### config.mk
export PLATFORM = asap7
export DESIGN_NAME = fetch_stage
export DESIGN_NICKNAME = d
export VERILOG_FILES = /design/src/rtl/fetch_stage.sv
export SDC_FILE = /design/constraint.sdc
export NUM_CORES = 1
export LEC_CHECK = 0
export BUFFER_PORTS_ARGS = -buffer_cell BUFx2_ASAP7_75t_R
export CELL_PAD_IN_SITES_DETAIL_PLACEMENT = 0
export CELL_PAD_IN_SITES_GLOBAL_PLACEMENT = 1
export CORE_UTILIZATION = 38
export CORNER = BC
export DETAILED_ROUTE_END_ITERATION = 10
export PLACE_DENSITY = 0.88
export SLEW_MARGIN = 30
export SYNTH_ARGS = -nofsm -noshare
export SYNTH_HDL_FRONTEND = slang
export SYNTH_SLANG_ARGS = --single-unit
### constraint.sdc
# times in ps, capacitances in fF
create_clock -name clk -period 209 [get_ports clk]
set_input_delay 10.45 -clock clk [delete_from_list [all_inputs] [get_ports clk]]
set_output_delay 10.45 -clock clk [all_outputs]
set_load 10 [all_outputs]
### src/rtl/fetch_stage.sv
// fetch_stage: program counter plus the IF/ID pipeline register.
// Decoded instruction fields are plain slices of the registered word, so the
// decoder and control unit only ever see IF/ID state.
// A taken branch wins over a stall and flushes IF/ID with a bubble. A stall
// freezes both the PC and IF/ID.
// Optional build macro FETCH_PERF_EN adds saturating counters for fetches,
// stalls and flushes.
module fetch_stage #(
    parameter int              PC_W     = 32,
    parameter logic [PC_W-1:0] RESET_PC = '0,
    parameter logic [31:0]     NOP_WORD = 32'h0000_0000
) (
    input  logic            clk,
    input  logic            rst,
    input  logic            stall,
    input  logic            branch_taken,
    input  logic [PC_W-1:0] branch_target,
    output logic [PC_W-1:0] imem_addr,
    input  logic [31:0]     imem_data,
    output logic [31:0]     if_id_instr,
    output logic [PC_W-1:0] if_id_pc4,
    output logic            if_id_valid,
    output logic [5:0]      op,
    output logic [4:0]      rs,
    output logic [4:0]      rt,
    output logic [4:0]      rd,
    output logic [4:0]      shamt,
    output logic [5:0]      funct,
    output logic [15:0]     imm
`ifdef FETCH_PERF_EN
    ,
    output logic [31:0]     perf_fetched,
    output logic [31:0]     perf_stalls,
    output logic [31:0]     perf_flushes
`endif
);

    logic [PC_W-1:0] pcReg;
    logic [PC_W-1:0] pcPlus4;
    logic [PC_W-1:0] branchAligned;
    logic            doBranch;
    logic            doStall;
    logic            doAdvance;

    // The +4 wraps modulo 2^PC_W, and the redirect target is forced to a word boundary.
    assign pcPlus4       = pcReg + PC_W'(4);
    assign branchAligned = {branch_target[PC_W-1:2], 2'b00};

    // The per-edge action is chosen in priority order: branch, then stall, then advance.
    assign doBranch  = branch_taken;
    assign doStall   = !branch_taken && stall;
    assign doAdvance = !branch_taken && !stall;

    assign imem_addr = pcReg;

    // Program counter: redirect on a taken branch, hold on a stall, otherwise step by one word.
    always_ff @(posedge clk) begin
        if (rst) begin
            pcReg <= RESET_PC;
        end else if (doBranch) begin
            pcReg <= branchAligned;
        end else if (doAdvance) begin
            pcReg <= pcPlus4;
        end
    end

    // IF/ID register: a flush inserts the bubble, a stall holds, otherwise it captures the fetched word.
    always_ff @(posedge clk) begin
        if (rst || doBranch) begin
            if_id_instr <= NOP_WORD;
            if_id_pc4   <= '0;
            if_id_valid <= 1'b0;
        end else if (doAdvance) begin
            if_id_instr <= imem_data;
            if_id_pc4   <= pcPlus4;
            if_id_valid <= 1'b1;
        end
    end

    // Instruction fields are pure slices of IF/ID, with no extra register stage.
    assign op    = if_id_instr[31:26];
    assign rs    = if_id_instr[25:21];
    assign rt    = if_id_instr[20:16];
    assign rd    = if_id_instr[15:11];
    assign shamt = if_id_instr[10:6];
    assign funct = if_id_instr[5:0];
    assign imm   = if_id_instr[15:0];

`ifdef FETCH_PERF_EN
    // Event counters: they clear on reset and stick at all-ones instead of wrapping.
    always_ff @(posedge clk) begin
        if (rst) begin
            perf_fetched <= '0;
            perf_stalls  <= '0;
            perf_flushes <= '0;
        end else begin
            if (doAdvance && (perf_fetched != 32'hFFFF_FFFF)) begin
                perf_fetched <= perf_fetched + 32'd1;
            end
            if (doStall && (perf_stalls != 32'hFFFF_FFFF)) begin
                perf_stalls <= perf_stalls + 32'd1;
            end
            if (doBranch && (perf_flushes != 32'hFFFF_FFFF)) begin
                perf_flushes <= perf_flushes + 32'd1;
            end
        end
    end
`endif

    // Only the word-address bits of the branch target are used.
    logic unusedTargetBits;
    assign unusedTargetBits = ^branch_target[1:0];

endmodule

==> results of run 1 <==
-- area by class of cell --
class | instances | area, µm²
Clock buffer | 11 | 1.47
Clock inverter | 4 | 0.350
Fill cell | 978 | 90.7
Inverter | 101 | 4.42
Multi-Input combinational cell | 305 | 32.6
Sequential cell | 93 | 27.1
Tap cell | 100 | 2.92
Tie cell | 4 | 0.175
Timing Repair Buffer | 331 | 24.8
-- how the worst max path moves through the flow --
stage | from | end | slack (ps)
global route | imem_addr[6] | imem_addr[17] | 0.6
detailed placement | imem_addr[6] | imem_addr[23] | 4
CTS | imem_addr[6] | imem_addr[17] | 4
floorplan | imem_addr[3] | imem_addr[16] | 8
finish | imem_addr[6] | imem_addr[17] | 2
global placement | imem_addr[6] | imem_addr[23] | 5
-- Yosys cell counts --
library cell / count / area [µm²]
AO32x1: 31 / 3.62
AO211x2: 1 / 0.233
BUFx2: 90 / 6.56
NOR2x1: 3 / 0.262
OR3x1: 20 / 1.75
AOI211x1: 1 / 0.175
AO221x1: 1 / 0.146
OAI21x1: 15 / 1.75
OR2x2: 41 / 3.59
OA211x2: 40 / 4.67
OA21x2: 16 / 1.63
OR5x1: 9 / 1.05
OAI22x1: 2 / 0.292
AO31x2: 5 / 1.17
BUFx4f: 1 / 0.117
TIELOx1: 1 / 0.0437
OR4x1: 13 / 1.33
OA31x2: 2 / 0.437
AO22x1: 3 / 0.394
OR4x2: 1 / 0.117
DFFHQNx1: 93 / 27.1
NOR3x1: 6 / 0.962
NAND2x1: 13 / 1.14
XNOR2x2: 7 / 1.12
BUFx6f: 3 / 0.437
AND3x1: 25 / 2.19
INVx1: 101 / 4.42
NAND3x1: 1 / 0.160
AND2x2: 17 / 1.49
AOI21x1: 1 / 0.117
AO21x1: 27 / 2.36
OR3x2: 1 / 0.102
OR5x2: 1 / 0.131
AND4x1: 2 / 0.204
-- layer usage --
layer	vias up	GRT usage (%)	routed length (µm)
M1	2464	-	-
M2	3313	21.2	739
M3	472	17.2	831
M4	86	3.72	238
M5	0	2.28	64
M6	0	0	0
M7	-	0	0
-- worst register-to-register path, stage delays in order, from the launching register on --
cell and delay, ps:
DFFHQNx1 44, OR5x2 46, OR4x2 53, OA21x2 29, AO32x1 22, BUFx2 14
-- cell families after synthesis --
| group | synth area share (%) |
|---|---|
| other cells | 0.0614 |
| buf+inv | 16.2 |
| compound gates | 23.8 |
| flops | 38.1 |
| xor+xnor | 1.58 |
| simple gates | 20.3 |
-- timing repair --
item / 4_1_cts / 5_1_grt
setup buffers: 0 / 0
hold endpoints to repair: 63 / 0
hold buffers: 94 / 0
-- sequential cells by signal (all words and copies together) (netlist names) --
signal,flops
if_id_instr,32
if_id_pc4,30
imem_addr,30
if_id_valid,1
-- layout by cell type (no fill, tap or decap), drive strengths merged, types with 3 or more instances in the layout --
master  count
AO32       31
NOR3        6
AO21       27
OA21       16
OAI21      15
TIELO       4
OA211      40
AO31        5
OR4        14
AND2       17
AND3       25
INV       105
OR5        10
XNOR2       7
AO22        3
BUF       342
NOR2        3
DFFHQN     93
OR3        21
OR2        41
NAND2      13
-- power breakdown --
| part | switching (mW) | internal [mW] | total, mW |
|---|---|---|---|
| Clock | 0.246 | 0.191 | 0.438 |
| Combinational | 0.282 | 0.170 | 0.452 |
| Sequential | 0.0176 | 0.699 | 0.717 |
| Total | 0.546 | 1.06 | 1.61 |
-- through the flow --
| step | hold WS, ps | total power, mW |
|---|---|---|
| floorplan | 15.0 | 1.07 |
| global placement | 28.6 | 1.15 |
| detailed placement | 28.7 | 1.16 |
| global route | 0.685 | 1.65 |
| CTS | 0.0387 | 1.61 |
| finish | 3.30 | 1.61 |
==> metrics.csv, run 1 <==
metric,value,unit
status,"complete, no violations",
worst hold path class,input pin to register,
Max Slew Vio Count,0,
Root Driver,BUFx4,
post-DP HPWL,1380,µm
Avg Synthesized Cell Area,0.120,µm²
# DRC,0,
Core Area,184,µm²
"Max stage delay cell, worst path",OR4x2,
final core area utilization,50.8,%
min-delay src,branch_target[2],
vias in the first global route,5811,
Die Wd,15.7,µm
gr usage total,9.09,%
minimum clock period after layout,207,ps
critical path arrival,256,ps
total gr overflow,0,
Placed Cells,840,
fmax,4840,MHz
WL/cell,1.97,µm
CTS buffer count,9,
Via density,6.68,
DIE HEIGHT,15.7,µm
CTS tree,built,
PnR worst setup slack,2.49,ps
final layout net count,913,
Vias,6335,
worst-path maximum fanout,15,
pre-CTS WS,3.94,ps
Synth cell types,34,
clock buffer depth,2,
final std cells w/o fill,949,
CP required,258,ps
initial drt markers,114,
H-tree Lvls,3,
post-route setup TNS,0,ps
setup skew after layout,4.05,ps
largest net degree at the start of global routing,48,
Synth Instances,594,
crit start category,register,
crit path buf inv count,1,
worst-skew pair later-pin latency,50,ps
leakage,60.4,nW
WS Path Type,register to register,
RSZ-0062 raised after global routing,no,
CTS Sinks,93,
max_cap viols,0,
final hold vios,0,
cell area after synthesis,71.3,µm²
first drt pass iteration count,4,
Setup crit end kind,register,
CP top delay family,simple AND/OR/NAND/NOR gates,
placed cell areas,85.1,µm²
Final Cycle Share,98.8,%
Routed Antenna Nets,0,
#FFs+latches synth,93,
area grow syn2layout,31.6,%
"reg-to-reg slack, setup",2,ps
R2R Path Start,imem_addr[6],
"Design Area, Final",93.8,µm²
PwrDens,17100,mW/mm²
initial core utilization,38.6,%
"Cell Chain, Critical Path",OR5x2 > OR4x2 > OA21x2 > AO32x1 > BUFx2,
# rows,50,
"Warnings, synthesis",1,
Crit. path cell count,5,
Slew headroom,69.9,%
max incr delay on CP,52,ps
Worst Hold End,imem_addr[2],
Buffers on Ports,206,
antenna cells,0,
first-pass GRT wire length,2910,µm
worst-case reg-to-reg path depth,5,
final RePlAce weighted congestion,0.565,
Worst Max-Slew Pin Slew,96.2,ps
sequential share of the synthesized area,38.1,%
total wire length,1870,µm
Final setup viols,0,
worst vdd ir,4.56,mV
layout cell share with drive strength beyond 1,56.3,%
clk slew on worst S/H paths,21,ps
hold depth,4,
Resized cells post-CTS,0,
FF-to-FF End,imem_addr[17],
DIE AREA,246,µm²
I/O pin count,213,
Note: power is estimated with default switching activity, not from simulation.
==> inputs of run 2 (changes only) <==
--- a/config.mk
+++ b/config.mk
@@ -8,10 +8,10 @@
 export BUFFER_PORTS_ARGS = -buffer_cell BUFx2_ASAP7_75t_R
 export CELL_PAD_IN_SITES_DETAIL_PLACEMENT = 0
 export CELL_PAD_IN_SITES_GLOBAL_PLACEMENT = 1
-export CORE_UTILIZATION = 38
+export CORE_UTILIZATION = 34
 export CORNER = BC
 export DETAILED_ROUTE_END_ITERATION = 10
-export PLACE_DENSITY = 0.88
+export PLACE_DENSITY = 0.84
 export SLEW_MARGIN = 30
 export SYNTH_ARGS = -nofsm -noshare
 export SYNTH_HDL_FRONTEND = slang
==> constraint.sdc (replaced) <==
# times in ps, capacitances in fF
create_clock -name clk -period 180 [get_ports clk]
set_input_delay 9 -clock clk [delete_from_list [all_inputs] [get_ports clk]]
set_output_delay 9 -clock clk [all_outputs]
set_load 10 [all_outputs]
==> metrics.csv, run 2 (synthesis results as in run 1) <==
metric,value,unit
max_cap viols,0,
first drt pass iteration count,3,
Setup crit end kind,register,
Final Cycle Share,105,%
post-route setup TNS,-116,ps
Worst Hold End,imem_addr[30],
crit start category,register,
Via density,6.51,
WL M2,750,µm
Critical path origin,imem_addr[5],
CP required,230,ps
worst vdd ir,4.79,mV
"Design Area, Final",97.8,µm²
Routed Antenna Nets,0,
PnR worst setup slack,-9.08,ps
worst-path maximum fanout,5,
Biggest register,if_id_instr,
worst-case reg-to-reg path depth,5,
largest net degree at the start of global routing,48,
post-DP HPWL,1460,µm
clk slew on worst S/H paths,21,ps
Buffers on Ports,206,
setup skew after layout,3.93,ps
placed cell areas,87.8,µm²
Die Wd,16.5,µm
critical path arrival,239,ps
R2R Path Start,imem_addr[5],
WL/cell,2.01,µm
minimum clock period after layout,189,ps
area grow syn2layout,37.2,%
total gr overflow,0,
Vias,6434,
final hold vios,0,
vias in the first global route,6011,
layout cell share with drive strength beyond 1,58.9,%
hold depth,4,
Core Area,206,µm²
gr usage total,8.80,%
Final setup viols,30,
DR WL M4,251,µm
min-delay src,branch_target[30],
worst-skew pair later-pin latency,51,ps
FF-to-FF End,if_id_pc4[25],
"reg-to-reg slack, setup",-9,ps
CTS tree,built,
pre-CTS WS,-23.0,ps
leakage,65.9,nW
Pwr Total,1.91,mW
PwrDens,19600,mW/mm²
final layout net count,946,
initial drt markers,142,
CTS Sinks,93,
failing checks,negative setup slack,
first-pass GRT wire length,3010,µm
Max Slew Vio Count,0,
worst hold path class,input pin to register,
total wire length,1990,µm
"most common cell after layout, fill and taps aside",BUFx2,
DIE AREA,271,µm²
Root Driver,BUFx4,
initial core utilization,34.5,%
# DRC,0,
RSZ-0062 raised after global routing,yes,
I/O pin count,213,
"commonest cells after routing, fill and taps aside","BUFx2, INVx1, DFFHQNx1",
DIE HEIGHT,16.5,µm
clock buffer depth,2,
antenna cells,0,
max reg flops,32,
WS Path Type,register to register,
M3 Routed Length,907,µm
H-tree Lvls,3,
final RePlAce weighted congestion,0.552,
CTS buffer count,9,
Worst Max-Slew Pin Slew,77.2,ps
Slew headroom,75.9,%
status,"complete, but fails checks",
fmax,5290,MHz
# rows,53,
[run 2: changes by cell type in the layout (fill, tap and decap cells not counted), moves of 2 or more]
cell	change
AO22x2	+2
OR4x1	-2
BUFx12	+3
OR4x2	+2
AO22x1	-2
BUFx6f	+7
NOR3x1	-2
NOR3x2	+2
BUFx3	+26
[run 2: area by class of cell]
cell class,instances,area (µm²)
clock buffers,13,1.69
fillers,1069,109
repair buffers,364,28.1
inverters,101,4.42
flip-flops and latches,93,27.1
well taps,106,3.09
multi-input cells,305,32.9
clock inverters,3,0.292
tie cells,4,0.175
[run 2: worst max-delay path by stage]
stage / end / cells after the start / slack (ps)
floorplan: if_id_pc4[18] / 5 / -19
global placement: imem_addr[22] / 5 / -21
finish: if_id_pc4[25] / 5 / -9
global route: imem_addr[16] / 5 / -11
detailed placement: imem_addr[22] / 5 / -23
CTS: if_id_pc4[24] / 5 / -7
[run 2: metal layers]
layer	part of all wire, %	global-route usage [%]
M2	38	19.5
M3	46	17.3
M4	13	3.31
M5	4.1	2.88
M6	0	0
M7	0	0
[run 2: timing repair]
item                                   4_1_cts  5_1_grt
pin swaps                                    8       10
setup buffers                                4        4
endpoints found under the hold margin       62        0
hold buffers                                93        0
resized for setup                            6        6
setup endpoints to repair                   44       42
cloned                                       1        0
[run 2: per-stage QoR]
step	hold slack, ps	utilization, %	std cells
final	4.07	47.4	989
after global placement	27.3	42.5	871
after global routing	2.12	47.4	989
after floorplan	13.6	-	597
after CTS	1.60	47.1	985
after detailed placement	27.6	42.5	871
[run 2: worst max-delay path, cell delays in order, from the launching register on]
cell	delay [ps]
DFFHQNx1	40
OR5x2	45
OR4x2	40
BUFx6f	18
OR3x1	22
AO32x1	22
[run 2: power by group]
part / total (mW) / internal (mW) / switching (mW)
Clock: 0.540 / 0.252 / 0.288
Combinational: 0.544 / 0.210 / 0.334
Sequential: 0.830 / 0.812 / 0.0180
==> inputs of run 3 (changes only) <==
--- a/config.mk
+++ b/config.mk
@@ -8,10 +8,11 @@
 export BUFFER_PORTS_ARGS = -buffer_cell BUFx2_ASAP7_75t_R
 export CELL_PAD_IN_SITES_DETAIL_PLACEMENT = 0
 export CELL_PAD_IN_SITES_GLOBAL_PLACEMENT = 1
-export CORE_UTILIZATION = 34
+export CORE_UTILIZATION = 35
 export CORNER = BC
+export CTS_BUF_LIST = BUFx8_ASAP7_75t_R
 export DETAILED_ROUTE_END_ITERATION = 10
-export PLACE_DENSITY = 0.84
+export PLACE_DENSITY = 0.86
 export SLEW_MARGIN = 30
 export SYNTH_ARGS = -nofsm -noshare
 export SYNTH_HDL_FRONTEND = slang
==> metrics.csv, run 3 (synthesis results as in run 1) <==
metric,value,unit
status,"complete, but fails checks",
failing checks,negative setup slack,
Crit. path cell count,5,
minimum clock period after layout,189,ps
first-pass GRT wire length,2950,µm
post-route setup TNS,-118,ps
max incr delay on CP,47,ps
worst-path maximum fanout,6,
Slew headroom,77.6,%
layout cell share with drive strength beyond 1,55.2,%
final hold vios,0,
"reg-to-reg slack, setup",-9,ps
Critical path origin,imem_addr[5],
Biggest register,if_id_instr,
Routed Antenna Nets,0,
"Max stage delay cell, worst path",OR5x2,
worst hold path class,input pin to register,
clock power share,29.2,%
# DRC,0,
sequential power share,43.8,%
CTS buffer count,9,
setup skew after layout,3.34,ps
CTS Sinks,93,
Root Driver,BUFx8,
Pwr Total,1.91,mW
Vias,6185,
DIE HEIGHT,16.3,µm
Final Cycle Share,105,%
"commonest cells after routing, fill and taps aside","BUFx2, INVx1, DFFHQNx1",
"Design Area, Final",93.5,µm²
Via density,6.66,
gr usage total,8.76,%
placed cell areas,88.0,µm²
fmax,5300,MHz
Buffers on Ports,206,
Die Wd,16.3,µm
final layout net count,887,
PnR worst setup slack,-8.82,ps
leakage,63.2,nW
worst vdd ir,5.30,mV
Core Area,199,µm²
H-tree Lvls,3,
CP required,222,ps
crit start category,register,
Final setup viols,21,
I/O pin count,213,
max reg flops,32,
internal power,1.25,mW
area grow syn2layout,31.2,%
initial drt markers,153,
Worst setup endpoint,imem_addr[22],
total wire length,1950,µm
total gr overflow,0,
final RePlAce weighted congestion,0.542,
critical path arrival,231,ps
Switching Power,0.651,mW
DIE AREA,265,µm²
pre-CTS WS,-14.9,ps
PwrDens,20400,mW/mm²
Worst Max-Slew Pin Slew,71.7,ps
worst-skew pair later-pin latency,44,ps
vias in the first global route,5745,
RSZ-0062 raised after global routing,yes,
Comb pwr share,26.9,%
WL/cell,2.11,µm
post-DP HPWL,1500,µm
"most common cell after layout, fill and taps aside",BUFx2,
WS Path Type,register to register,
# rows,52,
first drt pass iteration count,4,
FF-to-FF End,imem_addr[22],
clock buffer depth,2,
CP top delay family,simple AND/OR/NAND/NOR gates,
clk slew on worst S/H paths,16,ps
CTS tree,built,
largest net degree at the start of global routing,49,
Sw Share,34.2,%
R2R Path Start,imem_addr[5],
Max Slew Vio Count,0,
Setup crit end kind,register,
worst-case reg-to-reg path depth,5,
"Cell Chain, Critical Path",OR5x2 > OR4x2 > BUFx6f > OR3x1 > AO32x1,
Hold WS,0.456,ps
initial core utilization,35.7,%
max_cap viols,0,
antenna cells,0,
crit path buf inv count,1,
run 3: how the worst min path moves through the flow:
| stage | startpoint | to | slack, ps | depth (start not counted) |
|---|---|---|---|---|
| 2_1_floorplan | branch_target[24] | imem_addr[24] | 14 | 2 |
| 3_3_place_gp | branch_target[24] | imem_addr[24] | 27 | 3 |
| 3_5_place_dp | branch_target[24] | imem_addr[24] | 27 | 3 |
| 4_1_cts | branch_target[30] | imem_addr[30] | 0.2 | 3 |
| 5_1_grt | branch_target[18] | imem_addr[18] | 0.3 | 4 |
| 6_report | branch_target[20] | imem_addr[20] | 0.5 | 4 |
run 3: cell type report:
cell class                 count  area, µm²
fill                        1028        106
tie                            4      0.175
tap                          104       3.03
clock buffer                   9       1.57
timing repair buffer         304       23.7
sequential                    93       27.1
clock inverter                 7      0.802
multi-input combinational    306       32.7
inverter                     101       4.42
run 3: repair_timing:
item,4_1_cts,5_1_grt
gates cloned,1,0
gates resized for setup,5,0
setup buffers,3,3
endpoints found under the hold margin,26,1
hold buffers,32,1
endpoints found under the setup margin,39,31
pin swaps,14,10
run 3: per-layer routing:
metal | track usage, % | routed length [µm] | vias up
M7 | 0 | 0 | -
M6 | 0 | 0 | 0
M5 | 2.39 | 69 | 0
M4 | 3.54 | 247 | 85
M3 | 16.8 | 880 | 445
M2 | 20.0 | 756 | 3240
M1 | - | - | 2415
run 3: worst min-delay path, delay by kind of cell:
kind / cells / cell delay (ps)
AOI/OAI and AO/OA: 2 / 25
buffers and inverters: 2 / 22
run 3: stage by stage:
stage	instances	utilization (%)
floorplan	597	-
detailed placement	872	44.1
CTS	924	46.7
global route	928	46.9
global placement	872	44.1
finish	928	46.9
run 3: power groups by stage:
stage	clock network, mW	registers [mW]	logic (mW)
2_1_floorplan	0	0.864	0.380
3_3_place_gp	0	0.861	0.496
3_5_place_dp	0	0.861	0.497
4_1_cts	0.562	0.836	0.515
5_1_grt	0.583	0.836	0.530
6_report	0.557	0.835	0.513
